==> src/rtl/avalon_st_pkg.sv <==
// Shared types and helpers for the Avalon-ST source, interface and sampler.
package avalon_st_pkg;

    typedef logic [7:0] byte_t;

    typedef enum logic {
        IDLE = 1'b0,
        SEND = 1'b1
    } state_e;

    // Width of the empty field for an N-byte beat; never narrower than one bit.
    function automatic int empty_width(input int n);
        return (n > 1) ? $clog2(n) : 1;
    endfunction

endpackage

==> src/rtl/avalon_st_if.sv <==
// Avalon-ST stream bundle: N-byte data with sop/eop/empty framing and rdy backpressure.
interface avalon_st_if
    import avalon_st_pkg::*;
#(
    parameter int DATA_WIDTH_IN_BYTES = 1
);
    localparam int EMPTY_W = empty_width(DATA_WIDTH_IN_BYTES);

    logic [8*DATA_WIDTH_IN_BYTES-1:0] data;
    logic                             vld;
    logic                             sop;
    logic                             eop;
    logic [EMPTY_W-1:0]               empty;
    logic                             rdy;

    modport source (output data, output vld, output sop, output eop, output empty, input rdy);
    modport sink   (input data, input vld, input sop, input eop, input empty, output rdy);

endinterface

==> src/rtl/avalon_st_ramp_beat.sv <==
// Combinational byte-ramp beat former: byte i of beat k is seed + k*N + i (mod 256).
// Kept stand-alone so a receiving checker can regenerate the same payload.
module avalon_st_ramp_beat
    import avalon_st_pkg::*;
#(
    parameter int DATA_WIDTH_IN_BYTES = 1,
    parameter int BEAT_W              = 10
) (
    input  byte_t                            seed,
    input  logic [BEAT_W-1:0]                beat_idx,
    output logic [8*DATA_WIDTH_IN_BYTES-1:0] data
);

    // Only the low 8 bits of k*N matter, so the product is formed modulo 256.
    always_comb begin
        data = '0;
        for (int i = 0; i < DATA_WIDTH_IN_BYTES; i++) begin
            data[8*i +: 8] = seed
                           + byte_t'(beat_idx) * byte_t'(DATA_WIDTH_IN_BYTES)
                           + byte_t'(i);
        end
    end

endmodule

==> src/rtl/avalon_st_pkt_gen.sv <==
// Avalon-ST packet source: sends one byte-ramp packet per accepted start,
// with sop/eop/empty framing, honouring rdy backpressure. All outputs registered.
module avalon_st_pkt_gen
    import avalon_st_pkg::*;
#(
    parameter int DATA_WIDTH_IN_BYTES = 1,
    parameter int MAX_PKT_BYTES       = 1024,
    localparam int LEN_W              = $clog2(MAX_PKT_BYTES + 1)
) (
    input  logic             clk,
    input  logic             rst_n,
    input  logic             start,
    input  logic [LEN_W-1:0] pkt_len,
    input  byte_t            seed,
    output logic             busy,
    output logic             done,
    output logic [15:0]      pkt_cnt,
    avalon_st_if.source      msg_out
);

    localparam int          N         = DATA_WIDTH_IN_BYTES;
    localparam int unsigned N_U       = DATA_WIDTH_IN_BYTES;
    localparam int          BEATS_MAX = (MAX_PKT_BYTES + N - 1) / N;
    localparam int          BEAT_W    = (BEATS_MAX > 1) ? $clog2(BEATS_MAX) : 1;
    localparam int          EMPTY_W   = empty_width(N);
    localparam int          DATA_W    = 8 * N;

    state_e             state, state_next;
    byte_t              seed_q, seed_d;
    logic [BEAT_W-1:0]  beat_q, beat_d;
    logic [BEAT_W-1:0]  last_q, last_d;
    logic [EMPTY_W-1:0] empty_last_q, empty_last_d;
    logic [DATA_W-1:0]  data_q, data_d;
    logic               vld_q, vld_d;
    logic               sop_q, sop_d;
    logic               eop_q, eop_d;
    logic [EMPTY_W-1:0] empty_q, empty_d;
    logic               busy_d, done_d;
    logic [15:0]        pkt_cnt_d;

    logic [LEN_W-1:0]   len_sat;
    int unsigned        len_i, beats_i;
    logic [BEAT_W-1:0]  last_calc;
    logic [EMPTY_W-1:0] empty_calc;
    logic               accept, xfer, next_is_last;
    byte_t              ramp_seed;
    logic [BEAT_W-1:0]  ramp_idx;
    logic [DATA_W-1:0]  ramp_data;

    assign len_sat = (pkt_len > LEN_W'(MAX_PKT_BYTES)) ? LEN_W'(MAX_PKT_BYTES) : pkt_len;
    assign accept  = (state == IDLE) && start && (pkt_len != '0);
    assign xfer    = (state == SEND) && vld_q && msg_out.rdy;
    assign next_is_last = ((beat_q + BEAT_W'(1)) == last_q);

    // Beat count and tail padding of the requested packet, from the saturated length.
    always_comb begin
        len_i      = 32'(len_sat);
        beats_i    = (len_i + N_U - 1) / N_U;
        last_calc  = BEAT_W'(beats_i - 1);
        empty_calc = EMPTY_W'(beats_i * N_U - len_i);
    end

    // The former builds beat 0 from the live seed when starting, else the next beat.
    assign ramp_seed = (state == IDLE) ? seed : seed_q;
    assign ramp_idx  = (state == IDLE) ? '0 : beat_q + BEAT_W'(1);

    avalon_st_ramp_beat #(
        .DATA_WIDTH_IN_BYTES (N),
        .BEAT_W              (BEAT_W)
    ) u_ramp (
        .seed     (ramp_seed),
        .beat_idx (ramp_idx),
        .data     (ramp_data)
    );

    // State register; reset abandons any packet in flight.
    always_ff @(posedge clk or negedge rst_n) begin
        if (!rst_n) state <= IDLE;
        else        state <= state_next;
    end

    // Next state: leave IDLE on an accepted start, return after the eop handshake.
    always_comb begin
        state_next = state;
        case (state)
            IDLE:    if (accept) state_next = SEND;
            SEND:    if (xfer && eop_q) state_next = IDLE;
            default: state_next = IDLE;
        endcase
    end

    // Output/next-register values: load beat 0 on start, advance only on a handshake.
    always_comb begin
        seed_d       = seed_q;
        beat_d       = beat_q;
        last_d       = last_q;
        empty_last_d = empty_last_q;
        data_d       = data_q;
        vld_d        = vld_q;
        sop_d        = sop_q;
        eop_d        = eop_q;
        empty_d      = empty_q;
        busy_d       = busy;
        done_d       = 1'b0;
        pkt_cnt_d    = pkt_cnt;
        if (accept) begin
            seed_d       = seed;
            beat_d       = '0;
            last_d       = last_calc;
            empty_last_d = empty_calc;
            data_d       = ramp_data;
            vld_d        = 1'b1;
            sop_d        = 1'b1;
            eop_d        = (last_calc == '0);
            empty_d      = (last_calc == '0) ? empty_calc : '0;
            busy_d       = 1'b1;
        end else if (xfer) begin
            if (eop_q) begin
                vld_d     = 1'b0;
                sop_d     = 1'b0;
                eop_d     = 1'b0;
                empty_d   = '0;
                busy_d    = 1'b0;
                done_d    = 1'b1;
                pkt_cnt_d = pkt_cnt + 16'd1;
            end else begin
                beat_d  = beat_q + BEAT_W'(1);
                data_d  = ramp_data;
                sop_d   = 1'b0;
                eop_d   = next_is_last;
                empty_d = next_is_last ? empty_last_q : '0;
            end
        end
    end

    // Registered outputs and packet context.
    always_ff @(posedge clk or negedge rst_n) begin
        if (!rst_n) begin
            seed_q       <= '0;
            beat_q       <= '0;
            last_q       <= '0;
            empty_last_q <= '0;
            data_q       <= '0;
            vld_q        <= 1'b0;
            sop_q        <= 1'b0;
            eop_q        <= 1'b0;
            empty_q      <= '0;
            busy         <= 1'b0;
            done         <= 1'b0;
            pkt_cnt      <= '0;
        end else begin
            seed_q       <= seed_d;
            beat_q       <= beat_d;
            last_q       <= last_d;
            empty_last_q <= empty_last_d;
            data_q       <= data_d;
            vld_q        <= vld_d;
            sop_q        <= sop_d;
            eop_q        <= eop_d;
            empty_q      <= empty_d;
            busy         <= busy_d;
            done         <= done_d;
            pkt_cnt      <= pkt_cnt_d;
        end
    end

    assign msg_out.data  = data_q;
    assign msg_out.vld   = vld_q;
    assign msg_out.sop   = sop_q;
    assign msg_out.eop   = eop_q;
    assign msg_out.empty = empty_q;

endmodule

==> src/flat_wrapper.sv <==
// flat-port wrapper written by rule: the top's interface ports become plain ports
module avalon_st_pkt_gen_flat import avalon_st_pkg::*;
#(
    parameter int DATA_WIDTH_IN_BYTES = 1,
    parameter int MAX_PKT_BYTES       = 1024,
    localparam int LEN_W              = $clog2(MAX_PKT_BYTES + 1)
)
  (clk, rst_n, start, pkt_len, seed, busy, done, pkt_cnt, msg_out_data, msg_out_vld, msg_out_sop, msg_out_eop, msg_out_empty, msg_out_rdy);
  avalon_st_if #(.DATA_WIDTH_IN_BYTES(DATA_WIDTH_IN_BYTES)) msg_out_i ();
  input  logic clk;
  input  logic rst_n;
  input  logic start;
  input  logic [LEN_W-1:0] pkt_len;
  input  byte_t seed;
  output logic busy;
  output logic done;
  output logic [15:0] pkt_cnt;
  output wire logic [$bits(msg_out_i.data)-1:0] msg_out_data;
  output wire logic [$bits(msg_out_i.vld)-1:0] msg_out_vld;
  output wire logic [$bits(msg_out_i.sop)-1:0] msg_out_sop;
  output wire logic [$bits(msg_out_i.eop)-1:0] msg_out_eop;
  output wire logic [$bits(msg_out_i.empty)-1:0] msg_out_empty;
  input wire logic [$bits(msg_out_i.rdy)-1:0] msg_out_rdy;
  assign msg_out_data = msg_out_i.data;
  assign msg_out_vld = msg_out_i.vld;
  assign msg_out_sop = msg_out_i.sop;
  assign msg_out_eop = msg_out_i.eop;
  assign msg_out_empty = msg_out_i.empty;
  assign msg_out_i.rdy = msg_out_rdy;
  avalon_st_pkt_gen #(.DATA_WIDTH_IN_BYTES(DATA_WIDTH_IN_BYTES), .MAX_PKT_BYTES(MAX_PKT_BYTES)) u_core (.clk(clk), .rst_n(rst_n), .start(start), .pkt_len(pkt_len), .seed(seed), .busy(busy), .done(done), .pkt_cnt(pkt_cnt), .msg_out(msg_out_i));
endmodule
==> config.mk <==
export PLATFORM = asap7
export DESIGN_NAME = avalon_st_pkt_gen_flat
export DESIGN_NICKNAME = d
export VERILOG_FILES = /design/src/rtl/avalon_st_pkg.sv /design/src/rtl/avalon_st_if.sv /design/src/rtl/avalon_st_ramp_beat.sv /design/src/rtl/avalon_st_pkt_gen.sv /design/src/flat_wrapper.sv
export SDC_FILE = /design/constraint.sdc
export NUM_CORES = 1
export LEC_CHECK = 0
export BUFFER_PORTS_ARGS = -buffer_cell BUFx4_ASAP7_75t_R
export CORE_ASPECT_RATIO = 1.4
export CORE_MARGIN = 1
export CORE_UTILIZATION = 50
export CORNER = BC
export CTS_BUF_LIST = BUFx2_ASAP7_75t_R
export CTS_CLUSTER_DIAMETER = 25
export CTS_CLUSTER_SIZE = 14
export DETAILED_ROUTE_END_ITERATION = 6
export PLACE_DENSITY = 0.78
export SYNTH_ARGS = -nofsm -noshare
export SYNTH_HDL_FRONTEND = slang
export SYNTH_SLANG_ARGS = --single-unit
==> constraint.sdc <==
# times in ps, capacitances in fF
create_clock -name clk -period 600 [get_ports clk]
set_input_delay 60 -clock clk [delete_from_list [all_inputs] [get_ports clk]]
set_output_delay 60 -clock clk [all_outputs]
set_load 2 [all_outputs]
==> impl_results.md, run 1 <==
* Worst r2r path cells at 13
* M2 WL at 282 um
* PD cells at 13100 mW/mm^2
* Worst r2r src: u_core.state
* Reg2reg end: u_core.msg_out.data[7]
* Clock Tree Buf Depth at 2
* RSZ-0062 raised after global routing: false
* Critical Path RT at 634 ps
* # Post-CTS Setup Buffers at 0
* Endpoints failing setup at 0
* Max stage delay on crit path at 41 ps
* XOR/XNOR Fraction of Synth Area at 13.9%
* Non-Filler Instances at 533
* Dpl hpwl at 634 um
* Yosys reg bits at 57
* H-tree Lvls at 3
* Wire length on M4 at 68 um
* Leak at 31.3 nW
* Worst hold-check path type: in2async
* Simple-Gate Fraction of Synth Area at 21.4%
* Synth cell types at 34
* DIE AREA at 144 um^2
* Post-route ant nets at 0
* Most instantiated library cell after synthesis: DFFASRHQNx1
* DRC violations left at 0
* Area of the multi-input gates at 25.3 um^2
* Area leader, netlist: DFFASRHQNx1
* Filler Cell Count at 532
* Ys flop type: DFFASRHQNx1
* Overall Global Routing Usage at 7.60%
* Drt wl/cell at 1.58 um
* Slowest-stage cell, CP: DFFASRHQNx1
* Netlist Area Pre-Place at 49.7 um^2
* Share of cells above drive strength 1 at 32.9%
* Via count at 3290
* DR vias/cell at 6.17
* Number of I/O port buffers at 51
* Crit path time final at 364 ps
* Final Hold Viols at 0
* Adder-cell share of the synthesized area at 1.50%
* Fin crit share at 60.7%
* Clock buffer count from CTS at 9
* Synth area leaders: DFFASRHQNx1 (43%), XNOR2x2 (11%), AO21x1 (4.4%)
* Row cnt at 43
* Crit end category: flip-flop
* Outcome: finished, final reports clean
* Final Max Tran Viols at 0
* Grt ovf at 0
* Post-synth ARST share at 100%
* Worst setup margin at 236 ps
* Core area at 97.2 um^2
* Die Wd at 10.4 um
* Drt total wl at 843 um
* Crit Path Max Fanout at 24
* I/O pin total at 53
* Worst-path cell chain: BUFx3 > INVx1 > NAND2x1 > FAx1 > FAx1 > MAJx2 > OAI22x1 > AO21x1 > FAx1 > AO21x1 > AND3x1 > XNOR2x2 > OA21x2
* # Max-Cap Violations at 0
* Critical Path Most Common Cell: FAx1
* Peak VDD IR at 0.00409 V
* Largest net degree at the start of global routing at 58
* Number of nets in the layout at 468
* Main combinational cell family by area after synthesis: simple AND/OR/NAND/NOR gates
* Hold Buf Count CTS at 0
* CP startpoint kind: flip-flop
* Ant. Diodes at 0
* Syn_area_per_cell at 0.147 um^2
* Post-Syn Instances at 337
* First-pass DRT Iterations at 3
* Top sig layer: M5
* Fin Hold WS at 30.1 ps
* Sink Count at 57
* Clk slew on worst S/H paths at 21 ps
* Synth top area share at 43.5%
* Initial Utilization at 51.1%
* Worst R2R Setup Slack at 236 ps
* Starting DRT DRC Count at 72
* Slew @ Worst Pin at 209 ps
* Worst Clk Skew at 3.51 ps
* Seq. cell area at 21.6 um^2
* Post-Place Cells at 517
* Die Span Y at 13.8 um
* Vias in the first global route at 3231
* Synth top cells by count: DFFASRHQNx1 (57), INVx1 (39), XNOR2x2 (33), AO21x1 (25), OR3x1 (22)
* Global-route wire length before repair at 1440 um
* Register area share after synthesis at 43.5%
* Post-CTS sizing at 0
* Synth warnings at 1
* Critical Path AT at 398 ps
* Area Growth Syn to Fin at 20.8%
* TritonCTS clock tree: done
* Setup CP Type: reg2reg
* M3 Wirelength at 451 um
* CTS Root Cell: BUFx2
* Fmax at 2740 MHz
* Compound-Gate Fraction of Synth Area at 14.0%
* Setup Slack @ Placement at 239 ps
* Worst skew pair latency at 45 ps
* Setup TNS at 0 ps
* GPL Wtd Cong at 0.530
* Worst slew margin at 34.6%
cells by family after synthesis:
kind of cell    count (synthesis)
compound gates                 67
simple gates                  111
flops                          57
fa+ha+maj                       4
other cells                     2
xor+xnor                       43
buf+inv                        53
through the flow:
step,total power [mW],util (%),area [um^2]
final,0.787,61.8,60.0
after CTS,0.790,61.8,60.0
after floorplan,0.631,-,52.1
after detailed placement,0.712,60.6,58.9
after global routing,0.816,61.8,60.0
after global placement,0.707,60.6,58.9
final cells by class:
cell class,instances,area share (%)
clock buffers,12,1.46
well taps,86,4.18
inverters,39,2.84
clock inverters,4,0.413
flip-flops and latches,57,36.0
tie cells,58,4.23
repair buffers,52,8.81
multi-input cells,225,42.1
registers in the layout (all words and copies together), names as in the netlist:
name	count
u_core.pkt_cnt	16
u_core.beat_q	10
u_core.last_q	10
u_core.msg_out.data	8
u_core.seed_q	8
u_core.done	1
u_core.msg_out.eop	1
u_core.msg_out.sop	1
u_core.msg_out.vld	1
u_core.state	1
layout by cell type, fill, tap and decap left out, drive strengths merged:
master,netlist,layout
INV,39,43
OAI22,1,1
DFFASRHQN,57,57
NAND2,14,14
AOI21,10,10
AO22,1,1
NOR2,16,16
AND3,11,11
OR3,24,24
AND5,2,2
OA22,1,1
NAND3,2,2
FA,3,3
OR5,7,7
TIELO,1,1
NOR3,2,2
TIEHI,1,57
XNOR2,34,34
OR4,11,11
XOR2,9,9
AO21,25,25
AND4,7,7
OAI21,12,12
MAJ,1,1
AND2,6,6
OA211,3,3
OR2,9,9
OA21,14,14
BUF,14,64
critical path: cells and delay by family (launching register included):
family / cells / cell delay [ps]
adder cells (fa/ha/maj): 4 / 110
buffers and inverters: 2 / 66
AO/OA/AOI/OAI: 4 / 65
AND/OR/NAND/NOR: 2 / 43
flip-flops: 1 / 41
XOR/XNOR: 1 / 21
worst max-delay path by stage:
| stage | depth (start not counted) | start | slack, ps | endpoint |
|---|---|---|---|---|
| after CTS | 13 | u_core.state | 237 | u_core.msg_out.data[7] |
| after global routing | 13 | u_core.state | 223 | u_core.msg_out.data[7] |
| after global placement | 13 | u_core.state | 245 | u_core.msg_out.data[7] |
| after floorplan | 14 | u_core.state | 239 | u_core.msg_out.data[7] |
| after detailed placement | 13 | u_core.state | 239 | u_core.msg_out.data[7] |
| final | 13 | u_core.state | 236 | u_core.msg_out.data[7] |
report_power, final:
group | total (mW) | switching, mW | internal [mW]
clock | 0.0803 | 0.0518 | 0.0285
sequential | 0.285 | 0.0614 | 0.223
combinational | 0.422 | 0.179 | 0.243
metal layers:
metal,up-vias,track usage (%)
M7,-,0
M6,0,0
M5,0,4.13
M4,38,1.79
M3,173,16.0
M2,1800,15.3
M1,1279,-
Note: power is estimated with default switching activity, not from simulation.
==> run 2: changes to the inputs <==
- ABC_AREA: unset -> 1
- clock period: 600 -> 353 ps (I/O delays scaled with it)
==> impl_results.md, run 2 <==
* Die Span Y at 14.2 um (+3.0%)
* Post-Syn Instances at 376 (+12%)
* RSZ-0062 raised after global routing: false
* Hold Buf Count CTS at 0 (unchanged)
* Area Growth Syn to Fin at 20.3%
* DIE AREA at 152 um^2 (+5.8%)
* Vias in the first global route at 3323 (+2.8%)
* Family with the most delay on the worst path: simple AND/OR/NAND/NOR gates
* Core area at 103 um^2 (+5.6%)
* Worst Clk Skew at 3.67 ps (+0.163 ps)
* Endpoints failing setup at 0 (unchanged)
* Post-synth ARST share at 100% (unchanged)
* Outcome: finished, final reports clean
* Adder-cell share of the synthesized area at 1.15% (-0.35 points)
* Share of cells above drive strength 1 at 28.7% (-4.2 points)
* Bufs and invs on worst path at 1 (-1)
* Post-route ant nets at 0 (unchanged)
* Slew @ Worst Pin at 102 ps (-107 ps)
* Critical Path RT at 394 ps (-240 ps)
* Synth top cells by count: INVx1 (61), DFFASRHQNx1 (57), NOR2x1 (47), AO21x1 (35), XOR2x2 (28)
* Crit Path Max Fanout at 7 (-71%)
* Design Area, Final at 64.0 um^2 (+6.6%)
* Post-CTS sizing at 0 (unchanged)
* DR vias/cell at 5.82 (-5.7%)
* Area of the multi-input gates at 27.7 um^2 (+9.6%)
* Synth area leaders: DFFASRHQNx1 (41%), XOR2x2 (8.4%), NOR2x1 (7.7%)
* Netlist Area Pre-Place at 53.2 um^2 (+7.0%)
* Crit end category: flip-flop
* First-pass DRT Iterations at 3 (unchanged)
* # Post-CTS Setup Buffers at 0 (unchanged)
* Initial Utilization at 51.8% (+0.69 points)
* PD cells at 17100 mW/mm^2 (+31%)
* Max stage delay on crit path at 61 ps (+19 ps)
* Overall Global Routing Usage at 7.60% (about the same)
* Worst-path cell chain: NOR2x1 > AND2x2 > XOR2x2 > AND2x2 > AO21x1 > NOR2x1 > NOR2x1 > NOR2x1 > AO21x1 > FAx1 > INVx1 > AOI21x1 > NOR3x1 > OAI21x1 > NAND2x1
* Sink Count at 57 (unchanged)
* Commonest non-fill, non-tap cell in the layout: INVx1
* Main combinational cell family by area after synthesis: simple AND/OR/NAND/NOR gates
* Compound-Gate Fraction of Synth Area at 16.4% (+2.5 points)
* Leak at 32.9 nW (+4.9%)
* Synth top area share at 40.6% (-2.9 points)
* Synth warnings at 1 (unchanged)
* Final Max Tran Viols at 0 (unchanged)
* Final Hold Viols at 0 (unchanged)
* Row cnt at 44 (+2.3%)
* Number of nets in the layout at 514 (+9.8%)
* Seq. cell area at 21.6 um^2 (unchanged)
* Fin crit share at 88.4% (+28 points)
* Critical Path Most Common Cell: NOR2x1
* Critical Path AT at 353 ps (-45 ps)
* # Max-Cap Violations at 0 (unchanged)
* DRC violations left at 0 (unchanged)
* Worst hold-check path type: in2async
* Register area share after synthesis at 40.6% (-2.9 points)
* Ant. Diodes at 0 (unchanged)
* Setup CP Type: reg2reg
* XOR/XNOR Fraction of Synth Area at 9.98% (-3.9 points)
* Regs by FF count: u_core.pkt_cnt (16), u_core.beat_q (10), u_core.last_q (10)
* Clk slew on worst S/H paths at 21 ps (about the same)
* Area leader, netlist: DFFASRHQNx1
* Worst slew margin at 68.1% (+33 points)
* Yosys reg bits at 57 (unchanged)
* Fmax at 3200 MHz (+17%)
* Clock buffer count from CTS at 9 (unchanged)
* Syn_area_per_cell at 0.141 um^2 (-4.1%)
* I/O pin total at 53 (unchanged)
* Clock Tree Buf Depth at 2 (unchanged)
* Slowest-stage cell, CP: DFFASRHQNx1
* Drt total wl at 848 um (+0.59%)
* Dpl hpwl at 692 um (+9.2%)
* Die Wd at 10.7 um (+2.8%)
* Synth cell types at 33 (-2.9%)
* Ys flop type: DFFASRHQNx1
* Worst skew pair latency at 45 ps (about the same)
* Via count at 3376 (+2.6%)
* Filler Cell Count at 554 (+4.1%)
* CP startpoint kind: flip-flop
* GPL Wtd Cong at 0.540 (+1.9%)
* Grt ovf at 0 (unchanged)
* Number of I/O port buffers at 51 (unchanged)
* Most frequent cells in the layout: INVx1 (61), DFFASRHQNx1 (57), TIEHIx1 (57)
* Simple-Gate Fraction of Synth Area at 24.5% (+3.0 points)
* Largest net degree at the start of global routing at 58 (unchanged)
* Global-route wire length before repair at 1460 um (+1.2%)
* Post-DP Area at 63.0 um^2 (+6.9%)
* TritonCTS clock tree: done
* Max reg flops at 16 (unchanged)
* Setup TNS at 0 ps (unchanged)
* CTS Root Cell: BUFx2
* Most instantiated library cell after synthesis: INVx1
* Drt wl/cell at 1.46 um (-7.6%)
* Peak VDD IR at 0.00434 V (+6.0%)
* Starting DRT DRC Count at 63 (-13%)
* Crit path time final at 312 ps (-52.4 ps)
* H-tree Lvls at 3 (unchanged)
* Largest Register: u_core.pkt_cnt
[run 2: cell types whose count changed in the layout (fill, tap and decap cells not counted), moves of 10 or more]
cell	delta
AND2x2	+11
AO21x1	+10
NOR2x1	+31
INVx1	+22
XNOR2x2	-29
AOI21x1	+11
XOR2x2	+19
OR3x1	-21
[run 2: logic make-up (layout without fill, tap and decap cells)]
family          after synthesis  after routing
xor+xnor                     33             33
simple gates                122            122
flops                        57             57
other cells                   2             58
fa+ha+maj                     3              3
buf+inv                      76            136
compound gates               83             83
[run 2: power breakdown]
| part | switching (mW) | leakage (nW) | total [mW] | internal [mW] |
|---|---|---|---|---|
| logic | 0.297 | 25.8 | 0.578 | 0.281 |
| clock network | 0.0861 | 0.614 | 0.128 | 0.0422 |
| registers | 0.0664 | 6.47 | 0.391 | 0.325 |
[run 2: routing by layer]
metal  up-vias  track usage [%]  wire length (um)
M3         141             16.0               461
M1        1338                -                 -
M6           0                0                 0
M7           -                0                 0
M5           0             3.25                37
M4          37             2.74                61
M2        1860             15.1               287
[run 2: area by class of cell]
class / count / area share, %
Clock buffer: 10 / 1.14
Clock inverter: 5 / 0.478
Inverter: 64 / 4.44
Multi-Input combinational cell: 241 / 43.3
Sequential cell: 57 / 33.8
Tap cell: 88 / 4.01
Tie cell: 58 / 3.96
Timing Repair Buffer: 57 / 8.95
[run 2: path summary, 6_finish.rpt]
check / cells after the start / endpoint / slack, ps / from
worst min register to register: 1 / u_core.msg_out.data[6] / 40 / u_core.msg_out.data[6]
worst max-delay path: 15 / u_core.msg_out.data[7] / 41 / u_core.beat_q[0]
worst min-delay path: 1 / u_core.pkt_cnt[1] / 6 / rst_n
max in group asynchronous: 1 / u_core.beat_q[3] / 320 / rst_n
min in group clk: 2 / u_core.seed_q[0] / 8 / seed[0]
worst max register to register: 15 / u_core.msg_out.data[7] / 41 / u_core.beat_q[0]
[run 2: stage by stage]
step | worst slack, ps | hold WS, ps | std cells | power [mW] | util [%]
floorplan | 33.4 | 18.4 | 432 | 0.863 | -
global placement | 48.9 | 39.6 | 565 | 0.972 | 61.3
detailed placement | 45.5 | 40.2 | 565 | 0.979 | 61.3
CTS | 41.8 | 5.81 | 580 | 1.10 | 62.4
global route | 25.2 | 2.65 | 580 | 1.14 | 62.4
finish | 40.9 | 5.57 | 580 | 1.10 | 62.4
